[src/rtl/spi_slave_mux.sv]
`default_nettype none
// ============================================================================
// Module      : spi_slave_mux
// Description : Parametrised SPI slave. Collects NUM_CFG configuration words
//               from MOSI for the register map, then serialises one selected
//               channel word or a burst of every channel on MISO. Supports
//               all four SPI modes and aborts on slave-select release.
// Revision    : 1.0 - initial release
// ============================================================================
module spi_slave_mux #(
  parameter int NUM_CH  = 3,
  parameter int DATA_W  = 16,
  parameter int CFG_W   = 8,
  parameter int NUM_CFG = 8,
  parameter int ADDR_W  = 3,
  parameter int CPOL    = 0,
  parameter int CPHA    = 0,
  parameter int SEL_W   = $clog2(NUM_CH)
) (
  input  logic                     clk,
  input  logic                     rst,
  input  logic                     sclk_in,
  input  logic                     mosi_in,
  input  logic                     ss_n_in,
  input  logic                     write_enable_in,
  input  logic                     burst_in,
  input  logic [SEL_W-1:0]         output_select_in,
  input  logic [NUM_CH*DATA_W-1:0] ch_data_in,
  output logic [CFG_W-1:0]         config_data_out,
  output logic [ADDR_W-1:0]        addr_out,
  output logic                     config_valid_out,
  output logic                     miso_out,
  output logic                     done_out,
  output logic                     configured_out,
  output logic                     data_ready_out,
  output logic                     abort_out
);

  localparam int c_CNT_MAX = (DATA_W > CFG_W) ? DATA_W : CFG_W;
  localparam int c_CNT_W   = $clog2(c_CNT_MAX + 1);

  typedef enum logic [1:0] {
    ST_CONFIG = 2'd0,
    ST_IDLE   = 2'd1,
    ST_SEND   = 2'd2
  } state_t;

  // Synchronisers and registered edge strobes
  logic sclk_meta_q, sclk_sync_q, sclk_prev_q;
  logic mosi_meta_q, mosi_sync_q;
  logic ss_meta_q, ss_sync_q, ss_prev_q;
  logic sample_stb_q, shift_stb_q, ss_rise_q;

  // Control and datapath state
  state_t               state_q, state_d;
  logic [c_CNT_W-1:0]   cnt_q, cnt_d;
  logic [CFG_W-2:0]     cfg_sr_q, cfg_sr_d;
  logic [ADDR_W-1:0]    idx_q, idx_d;
  logic [CFG_W-1:0]     cfg_data_q, cfg_data_d;
  logic [ADDR_W-1:0]    addr_q, addr_d;
  logic                 cfg_valid_q, cfg_valid_d;
  logic                 configured_q, configured_d;
  logic [DATA_W-1:0]    out_sr_q, out_sr_d;
  logic [SEL_W-1:0]     ch_q, ch_d;
  logic                 burst_q, burst_d;
  logic                 skip_q, skip_d;
  logic                 ready_q, ready_d;
  logic                 done_q, done_d;
  logic                 abort_q, abort_d;

  logic             w_sclk_rise, w_sclk_fall, w_lead, w_trail;
  logic             w_sample, w_shift, w_word_edge, w_last_ch;
  logic [CFG_W-1:0] w_cfg_word;

  // Channel mux; selects at or beyond NUM_CH read as zero
  function automatic logic [DATA_W-1:0] f_chan(input logic [NUM_CH*DATA_W-1:0] data,
                                               input int idx);
    f_chan = '0;
    for (int k = 0; k < NUM_CH; k++) begin
      if (idx == k) f_chan = data[k*DATA_W +: DATA_W];
    end
  endfunction

  assign w_sclk_rise = sclk_sync_q & ~sclk_prev_q;
  assign w_sclk_fall = ~sclk_sync_q & sclk_prev_q;
  assign w_lead      = (CPOL != 0) ? w_sclk_fall : w_sclk_rise;
  assign w_trail     = (CPOL != 0) ? w_sclk_rise : w_sclk_fall;
  assign w_sample    = (CPHA != 0) ? w_trail : w_lead;
  assign w_shift     = (CPHA != 0) ? w_lead : w_trail;
  // With CPHA=1 a word ends on its last sample edge so the reload lands
  // before the next word's first (unapplied) shift edge.
  assign w_word_edge = (CPHA != 0) ? sample_stb_q : shift_stb_q;
  assign w_last_ch   = (int'(ch_q) >= NUM_CH - 1);
  assign w_cfg_word  = {cfg_sr_q, mosi_sync_q};

  // Two-flop synchronisers plus one-cycle edge strobes gated by slave select
  always_ff @(posedge clk) begin
    if (rst) begin
      sclk_meta_q  <= (CPOL != 0);
      sclk_sync_q  <= (CPOL != 0);
      sclk_prev_q  <= (CPOL != 0);
      mosi_meta_q  <= 1'b0;
      mosi_sync_q  <= 1'b0;
      ss_meta_q    <= 1'b1;
      ss_sync_q    <= 1'b1;
      ss_prev_q    <= 1'b1;
      sample_stb_q <= 1'b0;
      shift_stb_q  <= 1'b0;
      ss_rise_q    <= 1'b0;
    end else begin
      sclk_meta_q  <= sclk_in;
      sclk_sync_q  <= sclk_meta_q;
      sclk_prev_q  <= sclk_sync_q;
      mosi_meta_q  <= mosi_in;
      mosi_sync_q  <= mosi_meta_q;
      ss_meta_q    <= ss_n_in;
      ss_sync_q    <= ss_meta_q;
      ss_prev_q    <= ss_sync_q;
      sample_stb_q <= w_sample & ~ss_sync_q;
      shift_stb_q  <= w_shift & ~ss_sync_q;
      ss_rise_q    <= ss_sync_q & ~ss_prev_q;
    end
  end

  // Next-state logic for the CONFIG / IDLE / SEND controller and datapath
  always_comb begin
    state_d      = state_q;
    cnt_d        = cnt_q;
    cfg_sr_d     = cfg_sr_q;
    idx_d        = idx_q;
    cfg_data_d   = cfg_data_q;
    addr_d       = addr_q;
    cfg_valid_d  = 1'b0;
    configured_d = configured_q;
    out_sr_d     = out_sr_q;
    ch_d         = ch_q;
    burst_d      = burst_q;
    skip_d       = skip_q;
    ready_d      = ready_q;
    done_d       = 1'b0;
    abort_d      = 1'b0;
    unique case (state_q)
      ST_CONFIG: begin
        if (ss_rise_q && (cnt_q != '0)) begin
          // Partial word discarded; index is left alone
          abort_d  = 1'b1;
          cnt_d    = '0;
          cfg_sr_d = '0;
        end else if (sample_stb_q) begin
          cfg_sr_d = w_cfg_word[CFG_W-2:0];
          if (cnt_q == c_CNT_W'(CFG_W - 1)) begin
            cnt_d       = '0;
            cfg_data_d  = w_cfg_word;
            addr_d      = idx_q;
            cfg_valid_d = 1'b1;
            if (idx_q == ADDR_W'(NUM_CFG - 1)) begin
              configured_d = 1'b1;
              state_d      = ST_IDLE;
            end else begin
              idx_d = idx_q + ADDR_W'(1);
            end
          end else begin
            cnt_d = cnt_q + c_CNT_W'(1);
          end
        end
      end
      ST_IDLE: begin
        if (write_enable_in) begin
          out_sr_d = burst_in ? f_chan(ch_data_in, 0)
                              : f_chan(ch_data_in, int'(output_select_in));
          ch_d     = '0;
          burst_d  = burst_in;
          skip_d   = 1'b1;
          cnt_d    = '0;
          ready_d  = 1'b1;
          state_d  = ST_SEND;
        end
      end
      ST_SEND: begin
        if (ss_rise_q && (cnt_q != '0)) begin
          abort_d = 1'b1;
          cnt_d   = '0;
          ready_d = 1'b0;
          burst_d = 1'b0;
          state_d = ST_IDLE;
        end else begin
          if (shift_stb_q) begin
            if ((CPHA != 0) && skip_q) skip_d = 1'b0;
            else out_sr_d = {out_sr_q[DATA_W-2:0], 1'b0};
          end
          if (w_word_edge) begin
            if (cnt_q == c_CNT_W'(DATA_W - 1)) begin
              cnt_d = '0;
              if (burst_q && !w_last_ch) begin
                ch_d     = ch_q + SEL_W'(1);
                out_sr_d = f_chan(ch_data_in, int'(ch_q) + 1);
                skip_d   = 1'b1;
              end else begin
                done_d  = 1'b1;
                ready_d = 1'b0;
                burst_d = 1'b0;
                state_d = ST_IDLE;
              end
            end else begin
              cnt_d = cnt_q + c_CNT_W'(1);
            end
          end
        end
      end
      default: state_d = ST_CONFIG;
    endcase
  end

  // State register for the controller and datapath
  always_ff @(posedge clk) begin
    if (rst) begin
      state_q      <= ST_CONFIG;
      cnt_q        <= '0;
      cfg_sr_q     <= '0;
      idx_q        <= '0;
      cfg_data_q   <= '0;
      addr_q       <= '0;
      cfg_valid_q  <= 1'b0;
      configured_q <= 1'b0;
      out_sr_q     <= '0;
      ch_q         <= '0;
      burst_q      <= 1'b0;
      skip_q       <= 1'b0;
      ready_q      <= 1'b0;
      done_q       <= 1'b0;
      abort_q      <= 1'b0;
    end else begin
      state_q      <= state_d;
      cnt_q        <= cnt_d;
      cfg_sr_q     <= cfg_sr_d;
      idx_q        <= idx_d;
      cfg_data_q   <= cfg_data_d;
      addr_q       <= addr_d;
      cfg_valid_q  <= cfg_valid_d;
      configured_q <= configured_d;
      out_sr_q     <= out_sr_d;
      ch_q         <= ch_d;
      burst_q      <= burst_d;
      skip_q       <= skip_d;
      ready_q      <= ready_d;
      done_q       <= done_d;
      abort_q      <= abort_d;
    end
  end

  assign config_data_out  = cfg_data_q;
  assign addr_out         = addr_q;
  assign config_valid_out = cfg_valid_q;
  assign miso_out         = out_sr_q[DATA_W-1];
  assign done_out         = done_q;
  assign configured_out   = configured_q;
  assign data_ready_out   = ready_q;
  assign abort_out        = abort_q;

endmodule
`default_nettype wire

[config.mk]
export PLATFORM = asap7
export DESIGN_NAME = spi_slave_mux
export DESIGN_NICKNAME = d
export VERILOG_FILES = /design/src/rtl/spi_slave_mux.sv
export SDC_FILE = /design/constraint.sdc
export NUM_CORES = 1
export LEC_CHECK = 0
export BUFFER_PORTS_ARGS = -buffer_cell BUFx2_ASAP7_75t_R
export CORE_ASPECT_RATIO = 0.7
export CORE_MARGIN = 1.2
export CORE_UTILIZATION = 55
export CORNER = TC
export DETAILED_ROUTE_END_ITERATION = 10
export GPL_TIMING_DRIVEN = 0
export PLACE_DENSITY = 0.8
export SETUP_SLACK_MARGIN = 10.0
export SLEW_MARGIN = 0
export SYNTH_ARGS = -nofsm -noshare
export SYNTH_HDL_FRONTEND = slang
export SYNTH_SLANG_ARGS = --single-unit
[constraint.sdc]
# times in ps, capacitances in fF
create_clock -name clk -period 910 [get_ports clk]
set_clock_uncertainty 20 [all_clocks]
set_input_delay 182 -clock clk [delete_from_list [all_inputs] [get_ports clk]]
set_output_delay 182 -clock clk [all_outputs]
set_load 5 [all_outputs]
==> results_dict.tcl, run 1 <==
set metrics [dict create \
    drive_gt1_share_pct 40.95 \
    cts_resized 0 \
    hpwl_um 872.1 \
    p_per_area_nw_per_um2 2811 \
    setup.worst_path.end_class "register" \
    layout_common_cells "BUFx2 (94), DFFHQNx1 (63), NAND2x1 (51)" \
    die_y_um 10.61 \
    nNetsFinal 555 \
    path_cells "BUFx2 > INVx1 > AND3x1 > BUFx2 > AO21x1 > AOI221x1 > OR5x1 > NAND2x1" \
    cp.arrival_ps 417 \
    design.core.area_sq_um 91.33 \
    grt_max_degree 13 \
    clk_path_buf_depth 2 \
    tightest_slew_ps 102.2 \
    yosys_register_bits 63 \
    first_iter_violations 82 \
    dieArea_sq_um 149.9 \
    critPathKind "in2reg" \
    seq_area_frac_synth_pct 34.68 \
    viasPerCell 7.401 \
    synth_area_sq_um 52.97 \
    synthCells 414 \
    post_cts.repair.setup_buffers 0 \
    die_w_um 14.13 \
    synth_cell_types 38 \
    setup_viol_count_final 0 \
    cts_root_buf "BUFx4" \
    insertion_delay_ps 63 \
    drtAntennaViolNets 0 \
    cts_buffers 9 \
    fin_crit_ps 388.2 \
    clkSinkCount 63 \
    required_ps 939 \
    post_drt_wl_per_cell_um 2.011 \
    finalWirelength_mm 1.128 \
    track_usage_pct 9.485 \
    max_slew_margin_pct 68.07 \
    route.vias.total 4152 \
    path_clk_slew_ps 24 \
    ctsHoldBuffers 0 \
    hold_viol 0 \
    syn_nets 471 \
    synth_ff_type "DFFHQNx1" \
    routed-wl-m4_um 124 \
    fmax_mhz 2576 \
    async_flop_share_pct 0 \
    leakage_uw 0.06168 \
    grt_pass1_wl_mm 1.796 \
    max_cap_violations 0 \
    drt_pass1_iterations 3 \
    io_pins 74 \
    row_count 29 \
    final_common_cell "BUFx2" \
    wirelength_m2_um 465 \
    cts.htree.levels 3 \
    m3WireLength_um 470 \
    worstPathMaxFanout 10 \
    startpoint_type "primary input" \
    drv_slew 0 \
    areaGrowthSynthToFinish_pct 17.67 \
    n_antenna_cell 0 \
    syn_avg_cell_area_sq_um 0.1279 \
    crit_path_max_incr_delay_ps 51 \
    gp_congestion 0.5559 \
    grt_pass1_vias 3797 \
    status "finished clean" \
    synth_area_leaders "DFFHQNx1 (35%), NAND2x1 (8.4%), OA211x2 (6.6%)" \
    synth_top_cell_by_area "DFFHQNx1" \
    start_util_pct 58.00 \
    rsz0062_at_grt "false" \
    finalSetupTns_ps 0 \
    yosysTopAreaCellShare_pct 34.68 \
    period_share_pct 42.66 \
    remaining_drc_errors 0 \
    crit_slowest_cell "OR5x1" \
    min_path_type "reg2reg" \
    io_buffers 73 \
    tritoncts "built" \
    cpMostUsedCell "BUFx2" \
    overflow 0 \
    finalPower_uw 175.2 \
    ir_drop_v 0.0009746 \
    synth_warnings 1 \
]
## cell type report
class                   count  area [sq um]
clock buffers              12         1.997
plain buffers              31         2.756
inverters                  51         2.260
clock inverters             4        0.3499
flip-flops and latches     63         18.37
well taps                  58         1.691
multi-input cells         269         29.58
repair buffers             73         5.322
fillers                   473         29.00
## path summary, 6_finish.rpt
kind,start,slack (ps),to,cells past startpoint
setup / recovery,burst_in,522,out_sr_q[15]$_SDFFE_PP0P_,8
hold / removal,sclk_meta_q$_SDFF_PP0_,27,sclk_sync_q$_SDFF_PP0_,1
setup reg to reg,state_q[1]$_SDFFE_PP0P_,571,out_sr_q[15]$_SDFFE_PP0P_,8
hold reg to reg,sclk_meta_q$_SDFF_PP0_,27,sclk_sync_q$_SDFF_PP0_,1
## routing by layer
metal	global-route usage (%)	part of all wire, %	up-vias
M1	-	-	1636
M5	3.696	5.9	2
M4	4.220	11	58
M2	23.13	41	2179
M3	15.75	42	277
M6	0	0	0
M7	0	0	-
## cells in the mapped netlist, types with 8 or more instances
master / n
OA211x2: 30
NOR2x1: 11
AND3x1: 10
NAND2x1: 51
OAI22x1: 8
AOI221x1: 16
OR5x1: 15
INVx1: 49
OA21x2: 22
BUFx2: 21
OR3x1: 24
DFFHQNx1: 63
AND2x2: 16
AO21x1: 22
## worst max-delay path: cells and delay by family
family | cells | cell delay (ps)
AND/OR/NAND/NOR | 3 | 113
buffers and inverters | 3 | 80
AO/OA/AOI/OAI | 2 | 39
## sequential cells by signal, indices dropped and copies added (netlist names), 2 cells and up
signal and cells:
cfg_sr_q 7, config_data_out 8, state_q 2, idx_q 3, addr_out 3, out_sr_q 16, cnt_q 5, ch_q 2
## kinds of logic (layout without fill, tap and decap cells)
group / Yosys count / count (layout) / synth area share (%)
AND/OR/NAND/NOR: 157 / 157 / 29.62
buffers and inverters: 82 / 171 / 9.469
flip-flops: 63 / 63 / 34.68
XOR/XNOR: 1 / 1 / 0.3028
AO/OA/AOI/OAI: 111 / 111 / 25.93
## per-stage QoR
stage | cells | cell area [sq um] | setup slack, ps | utilization (%) | hold slack, ps
3_5_place_dp | 545 | 59.98 | 454.0 | 65.68 | 27.75
6_report | 561 | 62.33 | 521.8 | 68.25 | 26.80
3_3_place_gp | 545 | 59.98 | 456.6 | 65.68 | 25.93
5_1_grt | 561 | 62.33 | 516.5 | 68.25 | 28.57
4_1_cts | 561 | 62.33 | 525.0 | 68.25 | 27.56
2_1_floorplan | 414 | 52.97 | 502.3 | - | 25.68
## where the power goes
group | switching (uW) | internal (uW) | total [uW]
clock | 33.1 | 46.3 | 79.5
combinational | 7.40 | 6.13 | 13.6
sequential | 0.335 | 81.8 | 82.2
total | 40.9 | 134 | 175
No activity file was read; power rests on OpenSTA's default activity.
==> inputs of run 2 (changes only) <==
Settings changed: ABC_AREA from default to 1, CORE_UTILIZATION 55 to 53, PLACE_DENSITY 0.8 to 0.79.
Clock period 910 ps to 330 ps, I/O delays scaled along.
==> results_dict.tcl, run 2 <==
set metrics [dict create \
    synth_comb_area_leader "simple AND/OR/NAND/NOR gates" \
    grt_pass1_wl_mm 2.159 \
    critPathKind "reg2reg" \
    cts_root_buf "BUFx4" \
    nNetsFinal 713 \
    synth_ff_type "DFFHQNx1" \
    tightest_slew_ps 94.08 \
    syn_nets 625 \
    yosysTopAreaCellShare_pct 26.96 \
    nFillCells 662 \
    fin_ws_ps 20.06 \
    route.vias.total 5020 \
    remaining_drc_errors 0 \
    clkSinkCount 63 \
    fmax_mhz 3226 \
    clk_path_buf_depth 2 \
    period_share_pct 93.92 \
    io_buffers 69 \
    io_pins 74 \
    insertion_delay_ps 63 \
    min_path_type "in2reg" \
    viasPerCell 6.886 \
    synth_compound_area_share_pct 26.17 \
    start_util_pct 54.98 \
    rsz0062_at_grt "false" \
    gp_congestion 0.5889 \
    synth_fa_ha_area_share_pct 0 \
    leakage_uw 0.07043 \
    largest-register "out_sr_q" \
    grt_pass1_vias 4913 \
    path_clk_slew_ps 23 \
    max_slew_margin_pct 70.60 \
    required_ps 361 \
    synth.most_common_cell "INVx1" \
    die_y_um 11.89 \
    dieArea_sq_um 189.6 \
    startpoint_type "register" \
    tritoncts "built" \
    cts_buffers 9 \
    syn_avg_cell_area_sq_um 0.1200 \
    synth-simple-area-share_pct 34.67 \
    overflow 0 \
    synth_cell_types 31 \
    status "finished clean" \
    yosys_register_bits 63 \
    ir_drop_v 0.002139 \
    seq_area_frac_synth_pct 26.96 \
    synth_common_cells "INVx1 (97), DFFHQNx1 (63), OAI21x1 (56)" \
    hold_viol 0 \
    largest_reg_flops 16 \
    layout_common_cells "INVx1 (97), BUFx2 (93), DFFHQNx1 (60)" \
    final_common_cell "INVx1" \
    max_cap_violations 0 \
    synthCells 568 \
    cts.htree.levels 3 \
    row_count 34 \
    drtAntennaViolNets 0 \
    p_per_area_nw_per_um2 5671 \
    synth_area_leaders "DFFHQNx1 (27%), NAND3x1 (11%), OAI21x1 (9.6%)" \
    first_iter_violations 75 \
    drive_gt1_share_pct 29.20 \
    cp.arrival_ps 341 \
    worstPathMaxFanout 10 \
    async_flop_share_pct 0 \
    finalSetupTns_ps 0 \
    design.core.area_sq_um 123.9 \
    n_antenna_cell 0 \
    areaGrowthSynthToFinish_pct 13.80 \
    grt_max_degree 12 \
    track_usage_pct 8.734 \
    pre_cts_slack_ps 6.055 \
    fin_crit_ps 309.9 \
    synth_warnings 1 \
    finalWirelength_mm 1.296 \
    setup_viol_count_final 0 \
    synth_area_sq_um 68.13 \
    drt_pass1_iterations 2 \
    drv_slew 0 \
    post_drt_wl_per_cell_um 1.778 \
    hpwl_mm 1.045 \
    synthXorXnorAreaFrac_pct 0.7062 \
    setup.worst_path.end_class "register" \
    die_w_um 15.95 \
    synth_top_cell_by_area "DFFHQNx1" \
]
-- run 2: cell types whose count changed in the layout (fill, tap and decap cells not counted), sizes merged, moves of 12 or more --
cell / delta
INV: +56
OAI21: +54
NAND3: +47
AOI21: +41
NOR2: +41
OR3: -25
OA21: -20
OA211: -19
AOI221: -16
AO21: -15
OR5: -15
NOR3: +12
-- run 2: cells by family after synthesis --
logic type,count (synthesis)
compound gates,149
simple gates,213
flops,63
xor+xnor,3
buf+inv,140
-- run 2: worst max-delay path, cell delays in order (launching register included) --
cell	delay [ps]
DFFHQNx2	73
NOR2x2	27
NAND2x1	28
NOR2x1	27
NAND2x1	23
NOR2x2	22
BUFx4f	33
NAND2x1	14
OA211x2	28
-- run 2: final timing paths --
check                           cells after the start                               to  slack [ps]                  start
worst max register to register                      8  config_data_out[0]$_SDFFE_PP0P_          20  cnt_q[1]$_SDFFE_PP0P_
worst min register to register                      1             ss_sync_q$_SDFF_PP1_          26   ss_meta_q$_SDFF_PP1_
worst max-delay path                                8  config_data_out[0]$_SDFFE_PP0P_          20  cnt_q[1]$_SDFFE_PP0P_
worst min-delay path                                3           sclk_prev_q$_SDFF_PP0_          15                    rst
-- run 2: cell type report --
type | count | area (sq um) | area share, %
clock buffer | 11 | 1.108 | 1.429
sequential | 63 | 18.41 | 23.75
multi-input combinational | 365 | 41.93 | 54.08
timing repair buffer | 77 | 5.788 | 7.465
clock inverter | 5 | 0.3937 | 0.5077
buffer | 34 | 3.106 | 4.005
inverter | 106 | 4.811 | 6.205
tap | 68 | 1.983 | 2.557
-- run 2: power by group --
group / switching [uW] / leakage [uW] / internal (uW)
combinational: 37.7 / 0.0548 / 24.6
clock: 86.6 / 0.00171 / 64.0
sequential: 0.896 / 0.0140 / 226
total: 125 / 0.0704 / 314
-- run 2: per-stage QoR --
stage	utilization (%)	cell area, sq um	hold WS (ps)	cells	total power [uW]
after floorplan	-	68.13	25.68	568	278.8
after global routing	62.56	77.54	13.28	729	451.3
final	62.56	77.54	15.18	729	439.7
after global placement	60.64	75.15	25.86	705	296.4
after CTS	62.38	77.30	1.641	727	441.8
after detailed placement	60.64	75.15	26.04	705	297.4
-- run 2: what timing repair did --
action                                 4_1_cts  5_1_grt
resized for setup                            4        4
hold buffers                                 3        1
setup endpoints to repair                    8       10
setup buffers                                3        1
pin swaps                                    2        0
endpoints found under the hold margin        3        1
-- run 2: per-layer routing --
| metal | up-vias | track usage, % | wire (um) |
|---|---|---|---|
| M6 | 0 | 0 | 0 |
| M7 | - | 0 | 0 |
| M3 | 254 | 16.56 | 595 |
| M2 | 2691 | 20.63 | 546 |
| M4 | 66 | 2.800 | 96 |
| M5 | 0 | 2.589 | 58 |
| M1 | 2009 | - | - |
==> inputs of run 3 (changes only) <==
Settings changed: GPL_TIMING_DRIVEN 0 to default.
==> results_dict.tcl, run 3 (synthesis results as in run 2) <==
set metrics [dict create \
    insertion_delay_ps 63 \
    max_slew_margin_pct 39.21 \
    n_antenna_cell 0 \
    overflow 0 \
    final_common_cell "INVx1" \
    io_buffers 73 \
    areaGrowthSynthToFinish_pct 13.48 \
    switchingPower_uw 129.1 \
    io_pins 74 \
    tritoncts "built" \
    routed-wl-m4_um 94 \
    grt_max_degree 32 \
    path_clk_slew_ps 23 \
    startpoint_type "register" \
    finalSetupTns_ps 0 \
    p_int_uw 365.5 \
    row_count 34 \
    fin_ws_ps 18.89 \
    gp_congestion 0.5664 \
    regArea_sq_um 18.40 \
    worst-path-buf-inv 1 \
    die_y_um 11.89 \
    drive_gt1_share_pct 27.85 \
    track_usage_pct 8.261 \
    cp.arrival_ps 342 \
    pwr-share-seq_pct 45.8 \
    rrSetupSlack_ps 19 \
    crit_slowest_cell "DFFHQNx2" \
    fin_crit_ps 311.1 \
    status "finished clean" \
    pwr-share-clk_pct 41.9 \
    critPathKind "reg2reg" \
    dieArea_sq_um 189.6 \
    design.core.area_sq_um 123.9 \
    path_cells "NOR2x2 > NAND2x1 > NOR2x1 > NAND2x1 > NOR2x2 > BUFx6f > NAND2x1 > OA211x2" \
    post_drt_wl_per_cell_um 1.730 \
    cts.htree.levels 3 \
    remaining_drc_errors 0 \
    start_util_pct 54.98 \
    first_iter_violations 102 \
    viasPerCell 6.740 \
    rsz0062_at_grt "false" \
    route.vias.total 4839 \
    leakage_uw 0.07025 \
    largest_reg_flops 16 \
    grt_pass1_wl_mm 2.062 \
    routed.top_layer "M5" \
    pwr-share-comb_pct 12.3 \
    crit_path_max_incr_delay_ps 74 \
    cts_root_buf "BUFx4" \
    placed_cell_area_sq_um 74.77 \
    tightest_slew_ps 194.5 \
    setup.worst_path.end_class "register" \
    max_cap_violations 0 \
    min_path_type "in2reg" \
    finalWirelength_mm 1.242 \
    cts_buffers 9 \
    nNetsFinal 702 \
    hpwl_um 981.5 \
    pre_cts_slack_ps 11.62 \
    fmax_mhz 3214 \
    multi_input_area_sq_um 41.93 \
    drv_slew 0 \
    crit_family "simple AND/OR/NAND/NOR gates" \
    nFillCells 628 \
    setup_viol_count_final 0 \
    whs_ps 17.14 \
    required_ps 361 \
    switching_share_pct 26.10 \
    m3WireLength_um 589 \
    wirelength_m2_um 503 \
    period_share_pct 94.28 \
    clkSinkCount 63 \
    p_per_area_nw_per_um2 6398 \
    clk_path_buf_depth 2 \
    design_area_sq_um 77.32 \
    layout_common_cells "INVx1 (97), BUFx2 (76), DFFHQNx1 (61)" \
    drtAntennaViolNets 0 \
    worstPathMaxFanout 17 \
    grt_pass1_vias 4846 \
    ir_drop_v 0.002391 \
    drt_pass1_iterations 4 \
    cpMostUsedCell "NAND2x1" \
    die_w_um 15.95 \
    fin_util_pct 62.39 \
    largest-register "out_sr_q" \
    hold_viol 0 \
]
==> run 3: changes by cell type in the layout (fill, tap and decap cells not counted), sizes merged <==
| cell | change |
|---|---|
| INV | -2 |
| BUF | -9 |
==> run 3: tightest hold or removal path, cell delays in order <==
cell and delay [ps]:
BUFx2 15, BUFx2 17, AND2x2 18
==> run 3: cell type report <==
type / count / area share, %
well taps: 68 / 2.565
repair buffers: 100 / 10.33
clock inverters: 3 / 0.4337
flip-flops and latches: 63 / 23.80
multi-input cells: 365 / 54.23
clock buffers: 13 / 2.433
inverters: 106 / 6.204
==> run 3: final timing paths <==
kind | end | cells past startpoint | from
setup / recovery | config_data_out[7]$_SDFFE_PP0P_ | 8 | cnt_q[1]$_SDFFE_PP0P_
hold / removal | mosi_meta_q$_SDFF_PP0_ | 3 | mosi_in
setup reg to reg | config_data_out[7]$_SDFFE_PP0P_ | 8 | cnt_q[1]$_SDFFE_PP0P_
hold reg to reg | ss_sync_q$_SDFF_PP1_ | 1 | ss_meta_q$_SDFF_PP1_
==> run 3: power groups by stage <==
stage	clock network [uW]	logic [uW]	registers, uW
finish	207	60.9	227
detailed placement	0	60.1	236
global placement	0	59.2	236
CTS	208	60.6	227
floorplan	0	42.7	236
global route	216	64.0	227
==> run 3: what timing repair did <==
action	in CTS	in global routing
endpoints found under the setup margin	0	10
endpoints found under the hold margin	2	1
hold buffers	2	1
setup buffers	0	1
gates resized for setup	0	2
==> run 3: per-stage QoR <==
stage | cells | total power, uW
finish | 718 | 494.7
global route | 718 | 506.5
CTS | 716 | 495.3
detailed placement | 698 | 296.3
global placement | 698 | 295.3
floorplan | 568 | 278.8
==> run 3: metal layers <==
layer  GRT usage, %  vias to the layer above
M4            2.821                       56
M5            2.388                        0
M1                -                     1987
M3            16.56                      212
M7                0                        -
M6                0                        0
M2            18.34                     2584
